--- config.mk ---
export PLATFORM = ihp-sg13g2
export DESIGN_NAME = sram_1rw_req_ctrl
export DESIGN_NICKNAME = d
export VERILOG_FILES = /design/src/rtl/sram_req_ctrl_pkg.sv /design/src/rtl/sram_req_resp_fifo.sv /design/src/rtl/sram_1rw_req_ctrl.sv
export SDC_FILE = /design/constraint.sdc
export NUM_CORES = 1
export LEC_CHECK = 0
export ABC_AREA = 0
export BUFFER_PORTS_ARGS = -buffer_cell sg13g2_buf_2
export CAP_MARGIN = 20
export CELL_PAD_IN_SITES_DETAIL_PLACEMENT = 1
export CELL_PAD_IN_SITES_GLOBAL_PLACEMENT = 1
export CORE_MARGIN = 24
export CORE_UTILIZATION = 41
export DETAILED_ROUTE_END_ITERATION = 16
export GPL_TIMING_DRIVEN = 0
export PLACE_DENSITY = 0.93
export REMOVE_ABC_BUFFERS = 1
export SYNTH_ARGS = -nofsm -noshare
export SYNTH_HDL_FRONTEND = slang
export SYNTH_HIERARCHICAL = 1
export SYNTH_SLANG_ARGS = --single-unit
--- constraint.sdc ---
create_clock -name clock -period 2.3 [get_ports clock]
set_input_delay 0.46 -clock clock [delete_from_list [all_inputs] [get_ports clock]]
set_output_delay 0.46 -clock clock [all_outputs]
set_load 0.01 [all_outputs]
--- src/rtl/sram_req_ctrl_pkg.sv ---
// sram_req_ctrl_pkg: shared grant type and default sizes for the 1RW SRAM request controller
package sram_req_ctrl_pkg;
  typedef enum logic [1:0] {GNT_NONE, GNT_WR, GNT_RD} grant_e;
  localparam int ADDR_W_DEF     = 6;
  localparam int DATA_W_DEF     = 50;
  localparam int RESP_DEPTH_DEF = 2;
  localparam int PERF_W         = 32;
endpackage

--- src/rtl/sram_req_resp_fifo.sv ---
// sram_req_resp_fifo: wrapping-pointer FIFO holding SRAM read responses
// Ports: clock, reset (sync, active-high); push/din write the tail; pop retires the head;
//        dout is the head word; count/full/empty report occupancy.
module sram_req_resp_fifo import sram_req_ctrl_pkg::*; #(
  parameter int DATA_W = DATA_W_DEF,
  parameter int DEPTH  = RESP_DEPTH_DEF,
  localparam int PW    = DEPTH > 1 ? $clog2(DEPTH) : 1,
  localparam int CW    = $clog2(DEPTH + 1)
) (
  input  logic              clock,
  input  logic              reset,
  input  logic              push,
  input  logic              pop,
  input  logic [DATA_W-1:0] din,
  output logic [DATA_W-1:0] dout,
  output logic [CW-1:0]     count,
  output logic              full,
  output logic              empty
);
  logic [DATA_W-1:0] mem_q [DEPTH];
  logic [PW-1:0]     wp_q, rp_q;
  logic [CW-1:0]     count_q;
  // Pointers wrap explicitly so non power-of-two depths work.
  function automatic logic [PW-1:0] nxt(input logic [PW-1:0] p);
    return (p == PW'(DEPTH - 1)) ? '0 : p + 1'b1;
  endfunction
  always_ff @(posedge clock) begin
    if (reset) begin
      wp_q    <= '0;
      rp_q    <= '0;
      count_q <= '0;
    end else begin
      if (push) begin
        mem_q[wp_q] <= din;
        wp_q        <= nxt(wp_q);
      end
      if (pop) rp_q <= nxt(rp_q);
      count_q <= count_q + CW'(push) - CW'(pop);
    end
  end
  assign dout  = mem_q[rp_q];
  assign count = count_q;
  assign full  = count_q == CW'(DEPTH);
  assign empty = count_q == '0;
endmodule

--- src/rtl/sram_1rw_req_ctrl.sv ---
// sram_1rw_req_ctrl: arbitrates write/read request channels onto a 1RW SRAM and queues read data
// Ports: clock, reset (sync, active-high); wr_valid/wr_ready/wr_addr/wr_data write channel;
//        rd_valid/rd_ready/rd_addr read channel; resp_valid/resp_ready/resp_data response queue head;
//        ram_addr/ram_en/ram_wmode/ram_wdata/ram_rdata macro pins (1-cycle read latency);
//        perf_rd_stall/perf_conflict counters, live only when SRAM_REQ_CTRL_PERF_EN is defined.
module sram_1rw_req_ctrl import sram_req_ctrl_pkg::*; #(
  parameter int ADDR_W     = ADDR_W_DEF,
  parameter int DATA_W     = DATA_W_DEF,
  parameter int RESP_DEPTH = RESP_DEPTH_DEF
) (
  input  logic              clock,
  input  logic              reset,
  input  logic              wr_valid,
  output logic              wr_ready,
  input  logic [ADDR_W-1:0] wr_addr,
  input  logic [DATA_W-1:0] wr_data,
  input  logic              rd_valid,
  output logic              rd_ready,
  input  logic [ADDR_W-1:0] rd_addr,
  output logic              resp_valid,
  input  logic              resp_ready,
  output logic [DATA_W-1:0] resp_data,
  output logic [ADDR_W-1:0] ram_addr,
  output logic              ram_en,
  output logic              ram_wmode,
  output logic [DATA_W-1:0] ram_wdata,
  input  logic [DATA_W-1:0] ram_rdata,
  output logic [PERF_W-1:0] perf_rd_stall,
  output logic [PERF_W-1:0] perf_conflict
);
  localparam int CW = $clog2(RESP_DEPTH + 1);
  localparam int OW = CW + 1;
  grant_e        gnt;
  logic          inflight_q, rr_rd_q, pop, rd_ok, both, q_full, q_empty;
  logic [CW-1:0] q_count;
  logic [OW-1:0] occ;
  assign resp_valid = !q_empty;
  assign pop        = resp_valid && resp_ready;
  // Reserve a slot for the read in flight; a same-cycle pop frees one.
  assign occ   = {1'b0, q_count} + OW'(inflight_q) - OW'(pop);
  assign rd_ok = occ < OW'(RESP_DEPTH);
  assign both  = wr_valid && rd_valid && rd_ok;
  // rr_rd_q set means the last contested grant went to the read side.
  always_comb begin
    gnt = reset ? GNT_NONE :
          both ? (rr_rd_q ? GNT_WR : GNT_RD) :
          wr_valid ? GNT_WR :
          (rd_valid && rd_ok) ? GNT_RD : GNT_NONE;
  end
  always_ff @(posedge clock) begin
    if (reset) begin
      inflight_q <= 1'b0;
      rr_rd_q    <= 1'b1;
    end else begin
      inflight_q <= gnt == GNT_RD;
      if (both) rr_rd_q <= gnt == GNT_RD;
    end
  end
  assign wr_ready  = gnt == GNT_WR;
  assign rd_ready  = gnt == GNT_RD;
  assign ram_en    = gnt != GNT_NONE;
  assign ram_wmode = gnt == GNT_WR;
  assign ram_addr  = gnt == GNT_WR ? wr_addr : gnt == GNT_RD ? rd_addr : '0;
  assign ram_wdata = gnt == GNT_WR ? wr_data : '0;
  sram_req_resp_fifo #(.DATA_W(DATA_W), .DEPTH(RESP_DEPTH)) u_fifo (
    .clock (clock),
    .reset (reset),
    .push  (inflight_q),
    .pop   (pop),
    .din   (ram_rdata),
    .dout  (resp_data),
    .count (q_count),
    .full  (q_full),
    .empty (q_empty)
  );
  a_no_overflow: assert property (@(posedge clock) disable iff (reset) !(inflight_q && q_full && !pop));
`ifdef SRAM_REQ_CTRL_PERF_EN
  logic [PERF_W-1:0] stall_q, conf_q;
  always_ff @(posedge clock) begin
    if (reset) begin
      stall_q <= '0;
      conf_q  <= '0;
    end else begin
      if (rd_valid && !rd_ok && ~&stall_q) stall_q <= stall_q + 1'b1;
      if (wr_valid && rd_valid && ~&conf_q) conf_q <= conf_q + 1'b1;
    end
  end
  assign perf_rd_stall = stall_q;
  assign perf_conflict = conf_q;
`else
  assign perf_rd_stall = '0;
  assign perf_conflict = '0;
`endif
endmodule

==> results.py, run 1 <==
metrics = {
    "route": {
        "drtPass1Iterations": 4,
        "vias_per_cell": 4.88,
        "drc": 0,
        "routed_wl_um": 27800,
        "wl_per_cell_um": 33.6,
        "drtIter0Drc": 168,
        "ant_nets": 0,
        "num_vias": 4035,
    },
    "finish": {
        "antenna_cells": 0,
        "finalNonFillerCells": 826,
        "drive_gt1_frac": 0.311,
        "fin_nets": 940,
        "seq_area_um2": 5240,
        "num-fill-cells": 1509,
        "final_area_um2": 13400,
        "fin_util": 0.571,
        "multi_input_area_um2": 3740,
        "area_delta_synth_final_pct": 35.5,
    },
    "power_and_ir_drop": {
        "p_per_area_nw_per_um2": 567,
        "vdd_drop_max_v": 0.00332,
        "leakage_nw": 637,
        "p_total_mw": 7.60,
    },
    "cts": {
        "htree_levels": 4,
        "cts_sinks": 107,
        "cts_hold_buf": 0,
        "cts-root-buf": "buf_8",
        "clockBufferDepth": 2,
        "clock_latency_ps": 300,
        "cts_tree": "built",
        "cts_made_buffers": 17,
        "clkTransAtPathRegs_ps": 30,
    },
    "critical_path": {
        "cp_common_cell": "buf_1",
        "cp-start-kind": "flop",
        "cp-end-kind": "output pin",
        "r2r_start": "inflight_q",
        "cp.arrival_ps": 1750,
        "path_cells": "buf_2 > or3_1 > mux2_2 > buf_1 > a21oi_2 > buf_1 > buf_1 > and2_1 > buf_2",
        "crit_start": "inflight_q",
        "max_stage_delay_ps": 180,
        "crit_required_ps": 1840,
        "cp_max_fo": 8,
        "cp_slowest_cell": "dfrbpq_1",
        "critPathKind": "flop to output pin",
    },
    "global_routing": {
        "use_metal3": 0.162,
        "metal4_usage": 0,
        "antenna_found_initial": 0,
        "first_global_vias": 4670,
        "grt_util_metal2": 0.190,
        "grt_usage": 0.0873,
        "grt_busiest_layer": "Metal2",
        "grt-ovfl-total": 0,
        "grt_max_degree": 17,
        "grt_pass1_wl_um": 39300,
    },
    "outcome": {
        "status": "finished, violations left",
        "violations": "fanout limit",
    },
    "worst_hold_path": {
        "holdCritStartpoint": "u_fifo/mem_q[1][43]",
        "hold_path_class": "flop to flop",
    },
    "sta": {
        "finalCritPeriodShare": 0.959,
        "setup_violations": 0,
        "tightestPinTransition_ps": 266,
        "layout_setup_ws_ps": 93.2,
        "whs_ps": 316,
        "drv_fanout": 1,
        "slew_headroom": 0.894,
        "skew_ps": 5.88,
        "min_period_ps": 2210,
        "rsz0062_at_grt": "yes",
        "fmax_ghz": 0.453,
        "slew_viol_final": 0,
        "hold_viol": 0,
        "tns_ps": 0,
    },
    "placed_design": {
        "hpwl_um": 23200,
        "placed_area_um2": 12600,
        "io_buffers": 227,
        "dpl.cell_count": 803,
        "gp_congestion": 0.687,
        "dpl_worst_slack_ps": 12.6,
    },
    "floorplan": {
        "die_w_um": 203,
        "taps": 0,
        "dieHeight_um": 203,
        "core-area_um2": 23400,
        "core.rowCount": 40,
        "dieArea_um2": 41300,
        "io-pin-count": 292,
        "initial_core_util": 0.422,
    },
    "yosys": {
        "synth_area_um2": 9880,
        "synth_cells": 460,
        "syn_area_per_cell_um2": 21.5,
        "yosysWarnings": 4,
    },
    "job": {
        "maxCapViolCount": 0,
    },
}
==> area by class of cell <==
type / count / area share
Sequential cell: 107 / 0.391
Multi-Input combinational cell: 254 / 0.279
Timing Repair Buffer: 266 / 0.176
Tie cell: 171 / 0.0926
Clock buffer: 17 / 0.0559
Inverter: 6 / 0.00284
Clock inverter: 5 / 0.00203
==> worst max-delay path, delay by kind of cell (launching register included) <==
kind / cells / cell delay, ps
buffers and inverters: 5 / 690
DFF: 1 / 180
and+or+nand+nor: 2 / 300
muxes: 1 / 140
AOI/OAI and AO/OA: 1 / 140
==> sequential cells by signal (all words and copies together) (netlist names), named ones only <==
name and count:
u_fifo/count 2, rr_rd_q 1, inflight_q 1, u_fifo/rp_q 1
u_fifo/mem_q 100, u_fifo/wp_q 1
==> layout by cell type (no fill, tap or decap) <==
cell and n:
mux2_1 152, buf_2 234, nor2_1 7, mux2_2 1, inv_4 1, dfrbpq_1 107
buf_16 16, o21ai_1 7, a21oi_2 1, nand2_1 9, nand3_1 1, nand3b_1 1
tiehi 107, and3_1 4, xnor2_1 3, a21oi_1 2, nor2b_1 2, buf_8 1
nand4_1 7, nor2b_2 2, buf_1 32, and2_1 51, xor2_1 1, inv_1 10
nor3_2 1, a22oi_1 1, or3_1 1, tielo 64
==> routing by layer <==
layer	wire length, um	part of all wire
Metal2	13000	0.47
Metal3	14600	0.52
Metal4	213	0.0077
Metal5	0	0
==> timing repair <==
| action | 4_1_cts | 5_1_grt |
|---|---|---|
| pin swaps | 0 | 0 |
| resized for setup | 2 | 6 |
| endpoints found under the setup margin | 52 | 64 |
| setup buffers | 0 | 1 |
==> final timing paths <==
path                            cells past startpoint             endpoint  slack, ps
worst max-delay path                                9        ram_wdata[29]         90
worst min-delay path                                1  u_fifo/mem_q[1][43]        320
worst max register to register                      8  u_fifo/mem_q[0][39]        490
worst min register to register                      1  u_fifo/mem_q[1][43]        320
==> power by group <==
group	switching [mW]	internal (mW)	total, mW
clock	0.532	1.05	1.58
sequential	0.281	3.63	3.91
combinational	0.910	1.20	2.11
(Power assumes the default switching activity.)
==> run 2: changes to the inputs <==
--- a/config.mk
+++ b/config.mk
@@ -14,6 +14,7 @@
 export CORE_UTILIZATION = 41
 export DETAILED_ROUTE_END_ITERATION = 16
 export GPL_TIMING_DRIVEN = 0
+export MAX_ROUTING_LAYER = Metal4
 export PLACE_DENSITY = 0.93
 export REMOVE_ABC_BUFFERS = 1
 export SYNTH_ARGS = -nofsm -noshare
==> run 2 against run 1 <==
  * The run still ends with fanout limit unresolved
  * Sequential power about the same
  * Sequential cell count unchanged
  * Hold slack about the same
  * Critical endpoint unchanged
  * Non-clock buffer count unchanged
  * Design area unchanged
==> results.py, run 2 (synthesized netlist as in run 1, its figures left out) <==
metrics = {
    "cts": {
        "cts_made_buffers": 17,
        "clkTransAtPathRegs_ps": 30,
        "cts_sinks": 107,
        "htree_levels": 4,
        "clockBufferDepth": 2,
        "cts-root-buf": "buf_8",
        "clock_latency_ps": 300,
        "cts_tree": "built",
        "cts_hold_buf": 0,
    },
    "route": {
        "drtPass1Iterations": 4,
        "drtIter0Drc": 156,
        "routed_wl_um": 27700,
        "vias_per_cell": 4.87,
        "num_vias": 4025,
        "drc": 0,
        "wl_per_cell_um": 33.6,
        "ant_nets": 0,
    },
    "finish": {
        "drive_gt1_frac": 0.311,
        "final_area_um2": 13400,
        "layout_common_cells": "buf_2 (234), mux2_1 (152), dfrbpq_1 (107), tiehi (107), tielo (64)",
        "antenna_cells": 0,
        "finalNonFillerCells": 826,
        "num-fill-cells": 1509,
        "max_flop_register": "u_fifo/mem_q",
        "largest_reg_flops": 100,
        "layout_commonest_cell": "buf_2",
        "fin_nets": 940,
        "area_delta_synth_final_pct": 35.5,
    },
    "placed_design": {
        "gp_congestion": 0.871,
        "hpwl_um": 23200,
        "dpl.cell_count": 803,
        "placed_area_um2": 12600,
        "io_buffers": 227,
    },
    "power_and_ir_drop": {
        "p_clk_frac": 0.208,
        "leakage_nw": 637,
        "p_per_area_nw_per_um2": 567,
        "vdd_drop_max_v": 0.00331,
        "p_total_mw": 7.60,
        "internal_power_mw": 5.88,
        "swShare": 0.227,
        "seqPwrFrac": 0.514,
        "p_switching_mw": 1.72,
        "comb_power_share": 0.278,
    },
    "critical_path": {
        "cp_max_fo": 8,
        "r2r_end": "u_fifo/mem_q[0][39]",
        "ff2ff_path_depth": 8,
        "r2r_start": "inflight_q",
        "cp-end-kind": "output pin",
        "crit_start": "inflight_q",
        "regToRegSetupSlack_ps": 510,
        "cp-start-kind": "flop",
        "critPathKind": "flop to output pin",
        "cp.arrival_ps": 1760,
        "crit_required_ps": 1840,
    },
    "floorplan": {
        "dieArea_um2": 41300,
        "dieHeight_um": 203,
        "die_w_um": 203,
        "core-area_um2": 23400,
        "io-pin-count": 292,
        "core.rowCount": 40,
        "initial_core_util": 0.422,
        "taps": 0,
    },
    "sta": {
        "finalCritPeriodShare": 0.963,
        "drv_fanout": 1,
        "hold_viol": 0,
        "rsz0062_at_grt": "yes",
        "tightestPinTransition_ps": 264,
        "fmax_ghz": 0.451,
        "setup_violations": 0,
        "slew_headroom": 0.895,
        "whs_ps": 316,
        "skew_ps": 4.52,
        "slew_viol_final": 0,
        "min_period_ps": 2220,
    },
    "outcome": {
        "status": "finished, violations left",
        "violations": "fanout limit",
    },
    "global_routing": {
        "grt_max_degree": 17,
        "grt_pass1_wl_um": 39400,
        "antenna_found_initial": 0,
        "grt_usage": 0.121,
        "grt-ovfl-total": 0,
        "first_global_vias": 4692,
    },
    "worst_hold_path": {
        "hold_path_class": "input port to flop",
        "hold_path_end": "u_fifo/rp_q",
        "holdCritStartpoint": "reset",
        "worstHoldPathCells": 2,
    },
    "job": {
        "maxCapViolCount": 0,
    },
}
[run 2: power groups by stage]
stage	Clock [mW]	Sequential [mW]	Combinational, mW
global placement	0	3.97	2.01
finish	1.58	3.91	2.11
floorplan	0	3.88	1.25
CTS	1.62	3.92	2.13
global route	1.67	3.97	2.30
detailed placement	0	3.93	2.09
[run 2: worst max-delay path by stage]
stage,slack (ps),cells after the start,end
5_1_grt,-40,9,ram_wdata[10]
2_1_floorplan,-210,2,u_fifo/mem_q[1][0]
6_report,80,9,ram_wdata[29]
3_5_place_dp,10,9,ram_wdata[6]
4_1_cts,0.4,9,ram_wdata[6]
3_3_place_gp,-1370,3,u_fifo/mem_q[1][37]
[run 2: area by class of cell]
cell class	instances	area, um2	share of cell area
clock inverter	5	27.2	0.00203
inverter	6	38.1	0.00284
multi-input combinational	254	3740	0.279
tie	171	1240	0.0926
timing repair buffer	266	2360	0.176
clock buffer	17	749	0.0559
sequential	107	5240	0.391
[run 2: routing by layer]
metal	up-vias	wire, um	track usage
Metal1	2152	-	-
Metal2	1857	13100	0.190
Metal3	16	14600	0.162
Metal4	0	66	0
Metal5	-	0	-
[run 2: what timing repair did]
item                       CTS  global route
hold endpoints to repair     0             0
resized for setup            2             6
setup buffers                0             1
pin swaps                    0             0
setup endpoints to repair   52            64
[run 2: through the flow]
| step | setup slack (ps) | TNS [ps] | utilization |
|---|---|---|---|
| 5_1_grt | -36.2 | -386 | 0.571 |
| 4_1_cts | 0.432 | 0 | 0.571 |
| 3_5_place_dp | 12.6 | 0 | 0.537 |
| 2_1_floorplan | -212 | -10580 | - |
| 6_report | 84.5 | 0 | 0.571 |
| 3_3_place_gp | -1370 | -106740 | 0.526 |
[run 2: critical path: stages, from the launching register on]
cell and delay, ps:
dfrbpq_1 180, buf_2 130, or3_1 170, mux2_2 140, buf_1 150, a21oi_2 140
buf_1 160, buf_1 180, and2_1 130, buf_2 90
==> run 3: changes to the inputs <==
--- a/config.mk
+++ b/config.mk
@@ -12,11 +12,12 @@
 export CELL_PAD_IN_SITES_GLOBAL_PLACEMENT = 1
 export CORE_MARGIN = 24
 export CORE_UTILIZATION = 41
+export CTS_BUF_LIST = sg13g2_buf_16
+export CTS_CLUSTER_DIAMETER = 40
 export DETAILED_ROUTE_END_ITERATION = 16
 export GPL_TIMING_DRIVEN = 0
 export MAX_ROUTING_LAYER = Metal4
 export PLACE_DENSITY = 0.93
-export REMOVE_ABC_BUFFERS = 1
 export SYNTH_ARGS = -nofsm -noshare
 export SYNTH_HDL_FRONTEND = slang
 export SYNTH_HIERARCHICAL = 1
==> run 3 against run 2 <==
  * The run still ends with fanout limit unresolved
  * Critical endpoint is now ram_wdata[19]
  * Setup slack improved by 180 ps
  * Power increased by 0.88%
  * Clock power about the same
  * Design area increased by 5.7%
==> results.py, run 3 (synthesized netlist as in run 1, its figures left out) <==
metrics = {
    "outcome": {
        "status": "finished, violations left",
        "violations": "fanout limit",
    },
    "critical_path": {
        "crit_start": "reset",
        "regToRegSetupSlack_ps": 780,
        "crit_required_ps": 1840,
        "critPathKind": "input port to output pin",
        "r2r_start": "inflight_q",
        "cp_max_fo": 8,
        "cp.arrival_ps": 1570,
        "cp-end-kind": "output pin",
        "cp-start-kind": "input port",
    },
    "finish": {
        "drive_gt1_frac": 0.296,
        "finalNonFillerCells": 902,
        "antenna_cells": 0,
        "final_area_um2": 14200,
        "max_flop_register": "u_fifo/mem_q",
        "layout_common_cells": "buf_2 (232), mux2_1 (152), dfrbpq_1 (107), tiehi (107), buf_1 (98)",
        "area_delta_synth_final_pct": 43.3,
        "layout_commonest_cell": "buf_2",
        "fin_util": 0.604,
        "largest_reg_flops": 100,
        "fin_nets": 1016,
    },
    "sta": {
        "slew_viol_final": 0,
        "setup_violations": 0,
        "tns_ps": 0,
        "min_period_ps": 2030,
        "rsz0062_at_grt": "no",
        "hold_viol": 0,
        "whs_ps": 315,
        "tightestPinTransition_ps": 387,
        "drv_fanout": 1,
        "finalCritPeriodShare": 0.884,
        "skew_ps": 11.4,
        "slew_headroom": 0.845,
        "fmax_ghz": 0.492,
        "layout_setup_ws_ps": 267,
    },
    "power_and_ir_drop": {
        "p_per_area_nw_per_um2": 541,
        "vdd_drop_max_v": 0.00824,
        "leakage_nw": 592,
        "p_total_mw": 7.66,
    },
    "floorplan": {
        "dieArea_um2": 41300,
        "die_w_um": 203,
        "initial_core_util": 0.422,
        "core-area_um2": 23400,
        "io-pin-count": 292,
        "taps": 0,
        "core.rowCount": 40,
        "dieHeight_um": 203,
    },
    "job": {
        "maxCapViolCount": 0,
    },
    "global_routing": {
        "grt-ovfl-total": 0,
        "grt_usage": 0.124,
        "antenna_found_initial": 0,
        "first_global_vias": 4791,
        "grt_pass1_wl_um": 40000,
        "grt_max_degree": 17,
    },
    "placed_design": {
        "gp_congestion": 0.870,
        "io_buffers": 227,
        "dpl_worst_slack_ps": 70.6,
        "dpl.cell_count": 879,
        "placed_area_um2": 13300,
        "hpwl_um": 24000,
    },
    "worst_hold_path": {
        "holdCritStartpoint": "inflight_q",
        "hold_path_class": "flop to flop",
    },
    "route": {
        "drtPass1Iterations": 4,
        "drt-metal2-wl_um": 13900,
        "ant_nets": 0,
        "drc": 0,
        "drtIter0Drc": 131,
        "routed_wl_um": 27900,
        "wl_per_cell_um": 31.0,
        "num_vias": 4096,
        "metal4_length_um": 125,
        "vias_per_cell": 4.54,
        "routed-wl-metal3_um": 13900,
    },
    "cts": {
        "clock_latency_ps": 220,
        "clockBufferDepth": 2,
        "cts_hold_buf": 0,
        "cts_tree": "built",
        "htree_levels": 4,
        "cts_made_buffers": 17,
        "cts-root-buf": "buf_16",
        "clkTransAtPathRegs_ps": 20,
        "cts_sinks": 107,
    },
}
-- run 3: timing repair --
item                       4_1_cts  5_1_grt
setup endpoints to repair        0       39
resized for setup                0        1
setup buffers                    0        1
-- run 3: final timing paths --
kind,to,cells after the start
worst max-delay path,ram_wdata[19],10
worst min-delay path,u_fifo/wp_q,2
worst max register to register,u_fifo/mem_q[0][22],6
worst min register to register,u_fifo/wp_q,2
-- run 3: metal layers --
| layer | track usage | up-vias | part of all wire |
|---|---|---|---|
| Metal1 | - | 2302 | - |
| Metal2 | 0.203 | 1778 | 0.50 |
| Metal3 | 0.159 | 16 | 0.50 |
| Metal4 | 0.000952 | 0 | 0.0045 |
| Metal5 | - | - | 0 |
-- run 3: worst max-delay path: stages --
cell and delay [ps]:
buf_2 70, buf_1 160, nor2b_2 180, inv_1 70
a21oi_2 80, buf_8 100, buf_8 70, buf_1 150
and2_1 140, buf_2 100
-- run 3: report_power, final --
part	switching, mW	total [mW]	internal, mW
Clock	0.525	1.60	1.07
Combinational	0.897	2.16	1.27
Sequential	0.273	3.90	3.63
-- run 3: final cells by class --
class / count / area (um2)
plain buffers: 90 / 842
clock buffers: 17 / 771
fillers: 1535 / 9280
multi-input cells: 254 / 3740
repair buffers: 252 / 2260
flip-flops and latches: 107 / 5240
inverters: 6 / 38.1
tie cells: 171 / 1240
clock inverters: 5 / 27.2
